--- src/rtl/btn_step_ctrl.sv ---
// Button press/auto-repeat pulse generator and CPU clock-enable with single-step counting.
// Auto-repeat is built only when BTN_AUTOREPEAT_EN is defined; otherwise each press gives one pulse.
module btn_step_ctrl #(
  parameter int unsigned REPEAT_DELAY = 50_000_000,
  parameter int unsigned REPEAT_RATE  = 10_000_000
) (
  input  logic        clk,
  input  logic        rst,
  input  logic [4:0]  button,
  input  logic [7:0]  SW,
  output logic [4:0]  btn_pulse,
  output logic        sw_changed,
  output logic        cpu_en,
  output logic [15:0] step_cnt
);

  localparam int NB = 5;

  if (REPEAT_DELAY < 2 || REPEAT_RATE < 2) begin : g_param_check
    $error("btn_step_ctrl: REPEAT_DELAY and REPEAT_RATE must be at least 2");
  end

  logic [4:0]  btn_prev_q;
  logic [7:0]  sw_prev_q;
  logic [4:0]  pulse_d, pulse_q;
  logic        sw_changed_d, sw_changed_q;
  logic        cpu_en_d, cpu_en_q;
  logic [15:0] step_cnt_d, step_cnt_q;

`ifdef BTN_AUTOREPEAT_EN
  typedef enum logic [1:0] {
    S_IDLE    = 2'd0,
    S_PRESSED = 2'd1,
    S_REPEAT  = 2'd2
  } btn_state_e;

  localparam logic [31:0] DELAY_LAST = 32'(REPEAT_DELAY - 1);
  localparam logic [31:0] RATE_LAST  = 32'(REPEAT_RATE - 1);

  btn_state_e  state_q [NB];
  btn_state_e  state_d [NB];
  logic [31:0] cnt_q   [NB];
  logic [31:0] cnt_d   [NB];

  always_ff @(posedge clk) begin
    for (int i = 0; i < NB; i++) begin
      if (rst) begin
        state_q[i] <= S_IDLE;
        cnt_q[i]   <= '0;
      end else begin
        state_q[i] <= state_d[i];
        cnt_q[i]   <= cnt_d[i];
      end
    end
  end

  // A release always wins: back to IDLE with the counter cleared and no pulse.
  always_comb begin
    for (int i = 0; i < NB; i++) begin
      state_d[i] = state_q[i];
      cnt_d[i]   = cnt_q[i];
      case (state_q[i])
        S_IDLE: begin
          if (button[i] && !btn_prev_q[i]) begin
            state_d[i] = S_PRESSED;
            cnt_d[i]   = '0;
          end
        end
        S_PRESSED: begin
          if (!button[i]) begin
            state_d[i] = S_IDLE;
            cnt_d[i]   = '0;
          end else if (cnt_q[i] == DELAY_LAST) begin
            state_d[i] = S_REPEAT;
            cnt_d[i]   = '0;
          end else begin
            cnt_d[i] = cnt_q[i] + 32'd1;
          end
        end
        S_REPEAT: begin
          if (!button[i]) begin
            state_d[i] = S_IDLE;
            cnt_d[i]   = '0;
          end else if (cnt_q[i] == RATE_LAST) begin
            cnt_d[i] = '0;
          end else begin
            cnt_d[i] = cnt_q[i] + 32'd1;
          end
        end
        default: begin
          state_d[i] = S_IDLE;
          cnt_d[i]   = '0;
        end
      endcase
    end
  end

  always_comb begin
    pulse_d = '0;
    for (int i = 0; i < NB; i++) begin
      case (state_q[i])
        S_IDLE:    pulse_d[i] = button[i] && !btn_prev_q[i];
        S_PRESSED: pulse_d[i] = button[i] && (cnt_q[i] == DELAY_LAST);
        S_REPEAT:  pulse_d[i] = button[i] && (cnt_q[i] == RATE_LAST);
        default:   pulse_d[i] = 1'b0;
      endcase
    end
  end
`else
  typedef enum logic {
    S_IDLE = 1'b0,
    S_HELD = 1'b1
  } btn_state_e;

  btn_state_e state_q [NB];
  btn_state_e state_d [NB];

  always_ff @(posedge clk) begin
    for (int i = 0; i < NB; i++) begin
      if (rst) state_q[i] <= S_IDLE;
      else     state_q[i] <= state_d[i];
    end
  end

  always_comb begin
    for (int i = 0; i < NB; i++) begin
      state_d[i] = state_q[i];
      case (state_q[i])
        S_IDLE:  if (button[i] && !btn_prev_q[i]) state_d[i] = S_HELD;
        S_HELD:  if (!button[i]) state_d[i] = S_IDLE;
        default: state_d[i] = S_IDLE;
      endcase
    end
  end

  always_comb begin
    pulse_d = '0;
    for (int i = 0; i < NB; i++) begin
      if (state_q[i] == S_IDLE) pulse_d[i] = button[i] && !btn_prev_q[i];
    end
  end
`endif

  // Enable and step counter are derived from the same-edge pulse so they line up with btn_pulse.
  always_comb begin
    sw_changed_d = (SW != sw_prev_q);
    cpu_en_d     = SW[0] | pulse_d[0];
    step_cnt_d   = step_cnt_q;
    if (pulse_d[4]) begin
      step_cnt_d = '0;
    end else if (cpu_en_d && !SW[0]) begin
      step_cnt_d = step_cnt_q + 16'd1;
    end
  end

  always_ff @(posedge clk) begin
    if (rst) begin
      btn_prev_q   <= '0;
      sw_prev_q    <= '0;
      pulse_q      <= '0;
      sw_changed_q <= 1'b0;
      cpu_en_q     <= 1'b0;
      step_cnt_q   <= '0;
    end else begin
      btn_prev_q   <= button;
      sw_prev_q    <= SW;
      pulse_q      <= pulse_d;
      sw_changed_q <= sw_changed_d;
      cpu_en_q     <= cpu_en_d;
      step_cnt_q   <= step_cnt_d;
    end
  end

  assign btn_pulse  = pulse_q;
  assign sw_changed = sw_changed_q;
  assign cpu_en     = cpu_en_q;
  assign step_cnt   = step_cnt_q;

endmodule

--- config.mk ---
export PLATFORM = asap7
export DESIGN_NAME = btn_step_ctrl
export DESIGN_NICKNAME = d
export VERILOG_FILES = /design/src/rtl/btn_step_ctrl.sv
export SDC_FILE = /design/constraint.sdc
export NUM_CORES = 1
export LEC_CHECK = 0
export ABC_AREA = 1
export BUFFER_PORTS_ARGS = -buffer_cell BUFx2_ASAP7_75t_R
export CAP_MARGIN = 20
export CORE_ASPECT_RATIO = 0.5
export CORE_MARGIN = 1
export CORE_UTILIZATION = 25
export CORNER = BC
export DETAILED_ROUTE_END_ITERATION = 12
export GPL_TIMING_DRIVEN = 0
export PLACE_DENSITY = 0.56
export SYNTH_ARGS = -nofsm -noshare
export SYNTH_HDL_FRONTEND = slang
export SYNTH_SLANG_ARGS = --single-unit
--- constraint.sdc ---
# times in ps, capacitances in fF
create_clock -name clk -period 160 [get_ports clk]
set_clock_uncertainty 15 [all_clocks]
set_input_delay 32 -clock clk [delete_from_list [all_inputs] [get_ports clk]]
set_output_delay 32 -clock clk [all_outputs]
set_load 2 [all_outputs]
# ---- After elaboration in Yosys (flattened, before gate mapping)
# Memories as Yosys holds them, arrays and structs flattened.
# Index checks and enable logic that the tools add are counted.
dict set report op_classes {
  addsub 1
  eq_ne 1
  muxes 25
  n_bitwise 11
  reduce_logical 16
}
# operator n
set ops {}
lappend ops {{1-bit 2-to-1 mux} 20}
lappend ops {{16-bit by 1-bit adder with 16-bit output, second input constant} 1}
lappend ops {{1-bit one-hot mux with 2 select lines} 5}
lappend ops {{8-bit inequality test} 1}
lappend ops {{2-bit OR reduction} 4}
lappend ops {{1-bit logical AND} 6}
lappend ops {{1-bit logical NOT} 6}
lappend ops {{1-bit OR} 6}
lappend ops {{1-bit inverter} 5}
dict set report totals {
  reg_bits 36
  ramBits 5
  in_bits 15
  word_cells 64
  n_memories 1
}
# memory words word_bits read_ports rd_ports_with_merged_regs wr line_no
set memory_table {}
lappend memory_table {state_q 5 1 5 0 5 115} ;# btn_state_e state_q [NB];

# ---- Depth between registers and ports, before layout
# Gate-level depths: netlist (run 1).
dict set report logic_depth {
  ltp_word 5
  ltp_mapped 7
  mapped_depth_nobuf 7
}

# ---- Worst setup path after synthesis (run 1)
# No wires, ideal clock.
dict set report synth_path {
  path_kind {reg2reg}
  from {reg step_cnt_q[0], in the netlist step_cnt[0]}
  to {reg step_cnt_q[15], in the netlist step_cnt[15]}
  setup_ps 15.4
  arrival_ps 142.0
  t_required_ps 129.6
  setup_slack_ps -12.4
  stages_incl_launch_ff 7
  path_buffers 0
  synth_period_minus_slack_ps 172.4
  cell_sequence {DFFHQNx1 > NOR2x2 > NAND2x1 > NOR2x1 > NAND3x1 > OAI21x1 > NOR2x2}
}
dict set report synth_between {
  elab_chain_len 1
}
# item line_no
set synth_lines {}
lappend synth_lines {{start: declaration} 28} ;# logic [15:0] step_cnt_d, step_cnt_q;
lappend synth_lines {{start signal: assignment} 170} ;# step_cnt_q <= step_cnt_d;
lappend synth_lines {{16-bit by 1-bit adder with 16-bit output} 152} ;# step_cnt_d = step_cnt_q + 16'd1;
# No other way between the ends.
# A chain may end at the register's enable or synchronous reset.

# ---- Worst setup path after layout (run 1)
dict set report layout_path {
  from {reg step_cnt_q[7], in the netlist step_cnt[7]}
  to {out step_cnt[7]}
}
# item line_no
set layout_lines {}
lappend layout_lines {{end: declaration} 14} ;# output logic [15:0] step_cnt
# No word-level cell between the ends.

==> run_results.csv, run 1 <==
group,metric,value,unit
status,status,"complete, but fails checks",
status,violations,"negative setup slack",
synth,syn_area_per_cell,0.1368,µm²
clock_network,cts-buffers-inserted,5,
final_layout,final_common_cell,"BUFx2_ASAP7_75t_R",
synth,yosys.area.top_type,"DFFHQNx1_ASAP7_75t_R",
placed_design,preCtsSetupSlack,-21.03,ps
route,dr_vias,1872,
route,drt_drc_violations_left,0,
synth,ys_warn_count,1,
final_layout,count_of_filler_cells_inserted_in_the_layout,529,
worst_setup_path,cp_data_arrival_time,119,ps
floorplan,core.rowCount,27,
power,internal_power,0.0005496,W
hold_path,min_from,"SW[0]",
floorplan,io-pin-count,38,
final_layout,design.final.nets,319,
power,power_density,18980,mW/mm²
sta,timing.setup.tns,-38.92,ps
clock_network,tritoncts,"built",
power,total_switching_power,0.0001837,W
clock_network,clock_latency,42,ps
sta,max_freq,6037,MHz
clock_network,cts_max_level,2,
placed_design,port_buffers,37,
route,detail_route.iter0.violations,8,
clock_network,cts_root_cell,"BUFx4_ASAP7_75t_R",
final_layout,layout.core_utilization,0.3608,
synth,postSynthRegisterBits,41,
sta,period_share,1.035,
sta,worst_pin_slew,44.71,ps
clock_network,path_clk_slew,18,ps
grt,groute.usage.overall,0.04135,
route,drt-wirelength-per-cell,1.345,µm
placed_design,hpwl,351.2,µm
grt,maximum_number_of_pins_on_one_net_before_global_route_repair,13,
route,detail_route.vias_per_cell,5.214,
hold_path,holdCritPathClass,"in2reg",
final_layout,drive_above_1_share,0.6262,
worst_setup_path,critPathLaunch,"step_cnt[7]",
power,ir_drop,4260,µV
route,routed-wl-m4,27,µm
grt,vias_in_the_first_global_route,1996,
placed_design,placement.cell_area,31.68,µm²
worst_setup_path,critPathKind,"reg2out",
route,detailedRoute.firstPassIterationCount,2,
floorplan,dieHeight,9.378,µm
floorplan,floorplan.die.width,16.76,µm
sta,layout_setup_ws,-5.641,ps
final_layout,area_growth_syn_to_layout,41.94,%
grt,m3_usage,0.08895,
power,comb_power_share,0.133,
placed_design,place.gp.congestion,0.5145,
synth,mappedNetlistNets,214,
grt,globalRoute.busiestLayer,"M3",
sta,fin_hold_ws,5.645,ps
sta,timing.final.hold_violations,0,
sta,timing.slew.headroom,0.8603,
final_layout,design_area,38.64,µm²
synth,part_of_the_yosys_area_used_for_sequential_elements,0.4392,
sta,finalCriticalPeriod,165.6,ps
sta,endpoints_failing_setup,13,
power,power_switching_share,0.2505,
worst_setup_path,worstSetupStartpointType,"flop",
synth,netlist-cell-type-count,28,
worst_setup_path,critical_path_peak_fanout,4,
grt,globalRoutem2Util,0.07718,
floorplan,initial_utilization,0.2542,
clock_network,cts.sinks,41,
grt,wire_length_of_the_first_global_routing_pass,825,µm
sta,grt_setup_unrepaired,"yes",
synth,synthDominantCellAreaShare,0.4392,
clock_network,cts.path.max_buffers,2,
synth,syn_inst,199,
worst_setup_path,cp-end-kind,"primary output",
route,dr_wl_m3,256,µm
power,clkPwrFrac,0.319,
route,post_route_m2_wirelength,180,µm
route,antenna_violating_nets_post_route,0,
final_layout,most-common-layout-cells,"BUFx2_ASAP7_75t_R (51), BUFx3_ASAP7_75t_R (47), DFFHQNx1_ASAP7_75t_R (35), INVx1_ASAP7_75t_R (22), AND2x2_ASAP7_75t_R (18)",
final_layout,num_antenna_cells,0,
power,share_seq_of_total_power,0.549,
flow_run,max_cap_viol_count,0,
floorplan,core_area,107.1,µm²
worst_setup_path,reg2reg_from,"step_cnt[0]",
route,route.final.wire_length,483,µm
power,leakagePower,26.52,nW
worst_setup_path,worstPathRequired,113,ps
synth,synth.area.top_cells,"DFFHQNx1_ASAP7_75t_R (44%), NOR2x1_ASAP7_75t_R (7.4%), AND2x2_ASAP7_75t_R (5.8%), NOR2x2_ASAP7_75t_R (4.8%), INVx1_ASAP7_75t_R (4.7%)",
sta,slew_viol_final,0,
grt,overflow,0,
grt,globalRoutem4Util,0.01925,
floorplan,dieArea,157.1,µm²
synth,synth_area,27.22,µm²
## routing by layer
| metal | vias to the layer above | share of wire |
|---|---|---|
| M1 | 823 | - |
| M2 | 958 | 0.37 |
| M3 | 60 | 0.53 |
| M4 | 31 | 0.056 |
| M5 | 0 | 0.039 |
| M6 | 0 | 0 |
| M7 | - | 0 |
## synth_stat cells, drive strengths merged
cell	n
NAND2	15
OA22	2
DFFHQN	41
AO21	5
AOI21	6
OAI21	7
AOI22	2
OA21	8
AND4	2
XOR2	4
NAND3	6
OR2	1
AND3	4
NOR2	32
AND2	22
INV	34
OA211	1
BUF	3
AOI211	1
OR4	1
NOR3	2
## power by group through the flow
| stage | Sequential, W | Combinational, W | Clock, W |
|---|---|---|---|
| 2_1_floorplan | 0.000416 | 0.0000564 | 0 |
| 5_1_grt | 0.000403 | 0.000102 | 0.000251 |
| 6_report | 0.000402 | 0.0000973 | 0.000234 |
| 3_5_place_dp | 0.000416 | 0.0000769 | 0 |
| 4_1_cts | 0.000402 | 0.0000968 | 0.000240 |
| 3_3_place_gp | 0.000416 | 0.0000762 | 0 |
## flip-flops by register name, summed over array words and instances, names as in the netlist
signal	flops
btn_prev_q	5
btn_pulse	5
cpu_en	1
state_q	5
step_cnt	16
sw_changed	1
sw_prev_q	8
## worst max-delay path, cell delays in order, from the launching register on
cell                  delay (ps)
DFFHQNx1_ASAP7_75t_R          47
INVx1_ASAP7_75t_R             13
BUFx3_ASAP7_75t_R             16
## what timing repair did
item	4_1_cts	5_1_grt
endpoints found under the hold margin	21	0
cloned	1	0
endpoints found under the setup margin	29	28
setup buffers	28	6
pin swaps	12	14
hold buffers	27	0
resized for setup	28	12
## final timing paths
| path | end | slack (ps) | depth (start not counted) |
|---|---|---|---|
| max | step_cnt[7] | -6 | 2 |
| min | sw_prev_q[0] | 6 | 3 |
| max reg2reg | step_cnt[15] | -5 | 6 |
| min reg2reg | btn_pulse[3] | 23 | 1 |
## metrics by stage
| step | total power (W) | cells |
|---|---|---|
| floorplan | 0.0004720 | 199 |
| global placement | 0.0004923 | 290 |
| detailed placement | 0.0004933 | 290 |
| CTS | 0.0007393 | 354 |
| global route | 0.0007555 | 359 |
| finish | 0.0007334 | 359 |
## area by class of cell
class	instances	area, µm²	share of cell area
Clock inverter	1	0.07290	0.001887
Multi-Input combinational cell	121	14.24	0.3687
Tap cell	54	1.575	0.04075
Sequential cell	41	12.04	0.3117
Timing Repair Buffer	98	7.975	0.2064
Inverter	34	1.750	0.04528
Clock buffer	7	0.6998	0.01811
Buffer	2	0.2187	0.005660
Timing Repair inverter	1	0.05832	0.001509
## kinds of logic (layout without fill, tap and decap cells)
family | Yosys count | after routing | synth area share
DFF | 41 | 41 | 0.4392
and+or+nand+nor | 85 | 85 | 0.3348
buffers and inverters | 37 | 143 | 0.06856
AOI/OAI and AO/OA | 32 | 32 | 0.1339
xor gates and xnor gates | 4 | 4 | 0.02357
Note: power is estimated with default switching activity, not from simulation.
==> run 2, diff against run 1 <==
--- a/config.mk
+++ b/config.mk
@@ -10,11 +10,12 @@
 export CAP_MARGIN = 20
 export CORE_ASPECT_RATIO = 0.5
 export CORE_MARGIN = 1
-export CORE_UTILIZATION = 25
+export CORE_UTILIZATION = 30
 export CORNER = BC
 export DETAILED_ROUTE_END_ITERATION = 12
 export GPL_TIMING_DRIVEN = 0
-export PLACE_DENSITY = 0.56
+export PLACE_DENSITY = 0.63
+export RECOVER_POWER = 100
 export SYNTH_ARGS = -nofsm -noshare
 export SYNTH_HDL_FRONTEND = slang
 export SYNTH_SLANG_ARGS = --single-unit
==> run 2 against run 1 <==
Net effect:
- the run still ends with negative setup slack unresolved
- routed wire length fell by 3.5%
- fmax shrank 1.1%
- worst setup slack worse by 1.9 ps
- total power increased by 21%
- sequential share of layout area rose by 0.20 points
- worst hold slack lost 1.4 ps
- cell count shrank 2.8%
- clock power is 65% higher
- sequential cell count unchanged
- first-iteration DRC count increased to 3.0 times the previous value
- via count shrank 1.5%
- design area down 0.75%
- critical path type unchanged
- largest cell class unchanged
==> run_results.csv, run 2 (same netlist as run 1, synthesis figures left out) <==
group,metric,value,unit
power,ir_drop,6524,µV
grt,m3_usage,0.09718,
sta,timing.final.hold_violations,0,
grt,globalRoutem4Util,0.01982,
sta,layout_setup_ws,-7.501,ps
final_layout,count_of_filler_cells_inserted_in_the_layout,427,
sta,worst_pin_slew,42.56,ps
power,power_density,23110,mW/mm²
placed_design,port_buffers,37,
final_layout,most-common-layout-cells,"BUFx2_ASAP7_75t_R (53), BUFx3_ASAP7_75t_R (43), DFFHQNx1_ASAP7_75t_R (36), INVx1_ASAP7_75t_R (25), NOR2x1_ASAP7_75t_R (19)",
route,detail_route.vias_per_cell,5.284,
grt,wire_length_of_the_first_global_routing_pass,802,µm
route,dr_vias,1844,
clock_network,cts.path.max_buffers,2,
clock_network,cts.sinks,41,
hold_path,holdCritPathClass,"in2reg",
final_layout,drive_above_1_share,0.5947,
route,drt-wirelength-per-cell,1.335,µm
status,status,"complete, but fails checks",
floorplan,dieArea,135.2,µm²
floorplan,initial_utilization,0.3137,
clock_network,cts_root_cell,"BUFx4_ASAP7_75t_R",
worst_setup_path,cp_data_arrival_time,121,ps
sta,period_share,1.047,
clock_network,clock_latency,43,ps
power,power,0.0008861,W
final_layout,design.final.nets,315,
clock_network,tritoncts,"built",
final_layout,max_ffs_per_register,16,
grt,globalRoute.busiestLayer,"M3",
route,detail_route.iter0.violations,24,
route,detailedRoute.firstPassIterationCount,2,
sta,grt_setup_unrepaired,"yes",
floorplan,core.rowCount,24,
sta,timing.slew.headroom,0.8670,
sta,endpoints_failing_setup,17,
power,leakagePower,26.00,nW
sta,slew_viol_final,0,
clock_network,cts_max_level,2,
sta,finalCriticalPeriod,167.5,ps
placed_design,place.gp.congestion,0.4938,
final_layout,register_area,12.03,µm²
grt,maximum_number_of_pins_on_one_net_before_global_route_repair,14,
grt,overflow,0,
sta,timing.setup.tns,-67.14,ps
grt,globalRoutem2Util,0.08958,
route,route.final.wire_length,466,µm
worst_setup_path,worstPathRequired,113,ps
final_layout,area_growth_syn_to_layout,40.87,%
floorplan,core_area,86.78,µm²
grt,groute.usage.overall,0.04658,
grt,vias_in_the_first_global_route,1954,
route,dr_wl_m3,237,µm
route,drt_drc_violations_left,0,
route,antenna_violating_nets_post_route,0,
worst_setup_path,worstSetupStartpointType,"flop",
floorplan,io-pin-count,38,
worst_setup_path,cp-end-kind,"primary output",
floorplan,floorplan.die.width,15.47,µm
route,post_route_m2_wirelength,180,µm
final_layout,final_common_cell,"BUFx2_ASAP7_75t_R",
final_layout,area_of_the_multi_input_gates,14.01,µm²
clock_network,path_clk_slew,19,ps
status,violations,"negative setup slack",
worst_setup_path,critical_path_peak_fanout,4,
route,routed-wl-m4,27,µm
worst_setup_path,critPathKind,"reg2out",
clock_network,cts-buffers-inserted,5,
placed_design,placement.cell_area,31.51,µm²
final_layout,design_area,38.35,µm²
placed_design,hpwl,341.2,µm
sta,max_freq,5970,MHz
floorplan,dieHeight,8.736,µm
final_layout,num_antenna_cells,0,
flow_run,max_cap_viol_count,0,
## run 2: cell types whose count changed in the layout (fill, tap and decap cells not counted), moves of 2 or more
cell / delta
BUFx2_ASAP7_75t_R: +2
BUFx24_ASAP7_75t_R: +2
BUFx3_ASAP7_75t_R: -4
BUFx6f_ASAP7_75t_R: -3
INVx1_ASAP7_75t_R: +3
INVx2_ASAP7_75t_R: -4
NAND2x1_ASAP7_75t_R: +2
NAND2x2_ASAP7_75t_R: -2
NOR2x1_ASAP7_75t_R: +2
NOR2x2_ASAP7_75t_R: -2
## run 2: metrics by stage
step	worst slack, ps	hold WS (ps)	instances	util
6_report	-7.501	4.261	349	0.4419
4_1_cts	-8.981	2.917	343	0.4338
3_3_place_gp	-19.11	22.05	284	0.3631
3_5_place_dp	-20.59	22.34	284	0.3631
2_1_floorplan	-7.873	11.73	199	-
5_1_grt	-12.02	2.513	349	0.4419
## run 2: final timing paths
check | cells past startpoint | startpoint | end | slack (ps)
setup / recovery | 2 | step_cnt[7] | step_cnt[7] | -8
hold / removal | 3 | SW[0] | sw_prev_q[0] | 4
hold reg to reg | 1 | btn_prev_q[3] | btn_pulse[3] | 22
setup reg to reg | 6 | state_q[0] | step_cnt[15] | -6
## run 2: cell type report
class / instances / share of cell area
buffer: 3 / 0.007224
clock buffer: 8 / 0.03802
inverter: 34 / 0.04449
multi-input combinational: 121 / 0.3654
sequential: 41 / 0.3137
tap: 48 / 0.03650
timing repair buffer: 93 / 0.1928
timing repair inverter: 1 / 0.001901
## run 2: per-layer routing
metal	vias to the layer above	share of wire
M1	815	-
M2	939	0.39
M3	60	0.51
M4	30	0.058
M5	0	0.043
M6	0	0
M7	-	0
## run 2: repair_timing
item | 4_1_cts | 5_1_grt
setup endpoints to repair | 29 | 29
setup buffers | 24 | 5
pin swaps | 8 | 18
gates resized for setup | 23 | 9
cloned | 0 | 1
hold endpoints to repair | 21 | 0
hold buffers | 27 | 0
## run 2: critical path: stages (launching register included)
cell	delay (ps)
DFFHQNx1_ASAP7_75t_R	49
INVx1_ASAP7_75t_R	14
BUFx3_ASAP7_75t_R	16
## run 2: where the power goes
| part | switching (W) | internal, W |
|---|---|---|
| logic | 0.0000443 | 0.0000522 |
| registers | 0.00000709 | 0.000395 |
| clock network | 0.000139 | 0.000249 |
| total | 0.000190 | 0.000696 |
==> run 3, diff against run 2 <==
--- a/config.mk
+++ b/config.mk
@@ -8,7 +8,7 @@
 export ABC_AREA = 1
 export BUFFER_PORTS_ARGS = -buffer_cell BUFx2_ASAP7_75t_R
 export CAP_MARGIN = 20
-export CORE_ASPECT_RATIO = 0.5
+export CORE_ASPECT_RATIO = 0.9
 export CORE_MARGIN = 1
 export CORE_UTILIZATION = 30
 export CORNER = BC
==> run 3 against run 2 <==
Net effect:
- the flow still finishes with violations (negative setup slack)
- highest routed layer unchanged
- sequential cell count unchanged
- register-to-register slack worse by 4 ps
- global-route usage shrank 0.18 points
- combinational power fell by 0.8%
- cell count grew 6.6%
- total power decreased by 11%
==> run_results.csv, run 3 (same netlist as run 1, synthesis figures left out) <==
group,metric,value,unit
floorplan,floorplan.die.width,12.04,µm
clock_network,tritoncts,"built",
flow_run,max_cap_viol_count,0,
hold_path,min_from,"rst",
power,power_density,20230,mW/mm²
sta,slew_viol_final,0,
final_layout,stdcell_count,372,
placed_design,place.detailed.instances,302,
worst_setup_path,reg2reg_from,"step_cnt[0]",
final_layout,area_growth_syn_to_layout,43.38,%
placed_design,port_buffers,37,
sta,timing.slew.headroom,0.8610,
worst_setup_path,setup_slack_of_the_worst_register_to_register_path,-10,ps
route,dr_vias,1865,
floorplan,core.rowCount,33,
hold_path,whs_path_depth,3,
worst_setup_path,cp_data_arrival_time,188,ps
grt,vias_in_the_first_global_route,1912,
sta,worst_pin_slew,44.48,ps
route,antenna_violating_nets_post_route,0,
hold_path,holdCritPathClass,"in2reg",
route,dr_wl_m3,206,µm
floorplan,core_area,89.01,µm²
worst_setup_path,crit_path_cell_trace,"NOR2x2 -> NAND2x2 -> NOR2x2 -> NAND2x2 -> OAI21x1 -> AOI21x1",
floorplan,initial_utilization,0.3058,
floorplan,dieHeight,11.04,µm
power,power,0.0007896,W
grt,maximum_number_of_pins_on_one_net_before_global_route_repair,16,
worst_setup_path,critPathKind,"reg2reg",
sta,timing.final.hold_violations,0,
sta,max_freq,5871,MHz
hold_path,whs_endpoint,"btn_prev_q[0]",
route,detail_route.vias_per_cell,5.013,
route,routed-wl-m4,29,µm
worst_setup_path,endpoint_of_the_worst_register_to_register_path,"step_cnt[8]",
sta,endpoints_failing_setup,24,
final_layout,final_common_cell,"BUFx2_ASAP7_75t_R",
sta,finalCriticalPeriod,170.3,ps
clock_network,path_clk_slew,35,ps
final_layout,drive_above_1_share,0.6111,
sta,layout_setup_ws,-10.33,ps
clock_network,cts.sinks,41,
sta,grt_setup_unrepaired,"yes",
worst_setup_path,cp-end-kind,"flop",
status,violations,"negative setup slack",
worst_setup_path,critical_path_peak_fanout,5,
final_layout,count_of_filler_cells_inserted_in_the_layout,416,
worst_setup_path,max_stage_delay,52,ps
grt,groute.usage.overall,0.04480,
route,drt-wirelength-per-cell,1.231,µm
route,post_route_m2_wirelength,189,µm
route,detail_route.iter0.violations,32,
final_layout,design.final.nets,320,
grt,overflow,0,
worst_setup_path,worstPathRequired,177,ps
placed_design,hpwl,331.1,µm
grt,wire_length_of_the_first_global_routing_pass,781,µm
clock_network,clock_latency,43,ps
route,drt_drc_violations_left,0,
route,detailedRoute.firstPassIterationCount,3,
sta,period_share,1.065,
final_layout,max_ffs_per_register,16,
placed_design,place.gp.congestion,0.5477,
floorplan,dieArea,132.9,µm²
status,status,"complete, but fails checks",
worst_setup_path,timing.critical_path.slowest_stage_cell,"DFFHQNx2_ASAP7_75t_R",
final_layout,most-common-layout-cells,"BUFx2_ASAP7_75t_R (56), BUFx3_ASAP7_75t_R (50), DFFHQNx1_ASAP7_75t_R (36), INVx1_ASAP7_75t_R (22), NOR2x1_ASAP7_75t_R (20)",
route,route.final.wire_length,458,µm
power,ir_drop,6365,µV
worst_setup_path,worstSetupStartpointType,"flop",
final_layout,num_antenna_cells,0,
clock_network,cts-buffers-inserted,5,
power,leakagePower,26.36,nW
clock_network,cts.path.max_buffers,2,
clock_network,cts_root_cell,"BUFx2_ASAP7_75t_R",
clock_network,cts_max_level,2,
worst_setup_path,r2r.worst_path.cells,6,
floorplan,io-pin-count,38,
run 3: changes by cell type in the layout (fill, tap and decap cells not counted), sizes merged:
| cell | before | now |
|---|---|---|
| BUF | 104 | 108 |
| INV | 35 | 36 |
run 3: area by class of cell:
cell class | count | area (µm²) | area share
clock inverters | 2 | 0.2333 | 0.005977
plain buffers | 3 | 0.2770 | 0.007097
repair buffers | 99 | 7.932 | 0.2032
multi-input cells | 121 | 14.08 | 0.3609
well taps | 66 | 1.925 | 0.04931
flip-flops and latches | 41 | 12.03 | 0.3082
inverters | 34 | 1.750 | 0.04483
clock buffers | 6 | 0.8019 | 0.02055
run 3: metrics by stage:
stage	hold slack (ps)	utilization	TNS, ps	setup WS, ps	instance area, µm²
final	1.870	0.4385	-144.6	-10.33	39.03
after CTS	1.090	0.4274	-126.4	-10.43	38.04
after floorplan	11.73	-	-40.54	-7.873	27.41
after detailed placement	22.31	0.3599	-199.9	-20.14	32.03
after global routing	1.442	0.4385	-303.9	-17.42	39.03
after global placement	21.86	0.3599	-192.9	-20.06	32.03
run 3: timing repair:
item / CTS / global route
hold buffers: 26 / 0
resized for setup: 28 / 5
pin swaps: 14 / 13
endpoints found under the hold margin: 21 / 0
setup endpoints to repair: 30 / 29
gates cloned: 0 / 0
setup buffers: 28 / 8
run 3: power by group:
part	total [W]	internal, W	switching [W]
Clock	0.000292	0.000139	0.000153
Combinational	0.0000957	0.0000518	0.0000439
Sequential	0.000402	0.000395	0.00000702
Total	0.000790	0.000586	0.000204
run 3: critical path: cells and delay by family, from the launching register on:
kind             cells  cell delay (ps)
AND/OR/NAND/NOR      4               66
flip-flops           1               52
AO/OA/AOI/OAI        2               23
run 3: worst max-delay path by stage:
stage	startpoint	cells after the start	slack [ps]	to
final	step_cnt[0]	6	-10	step_cnt[8]
after global routing	state_q[0]	6	-17	step_cnt[15]
after CTS	step_cnt[3]	2	-10	step_cnt[3]
after detailed placement	button[0]	8	-20	step_cnt[14]
after global placement	button[0]	8	-20	step_cnt[14]
after floorplan	step_cnt[3]	6	-8	step_cnt[13]
run 3: routing by layer:
metal / GRT usage / vias to the layer above / share of wire
M4: 0.01653 / 28 / 0.063
M5: 0.02625 / 0 / 0.072
M6: 0 / 0 / 0
M3: 0.08364 / 65 / 0.45
M2: 0.09423 / 948 / 0.41
M7: 0 / - / 0
M1: - / 824 / -
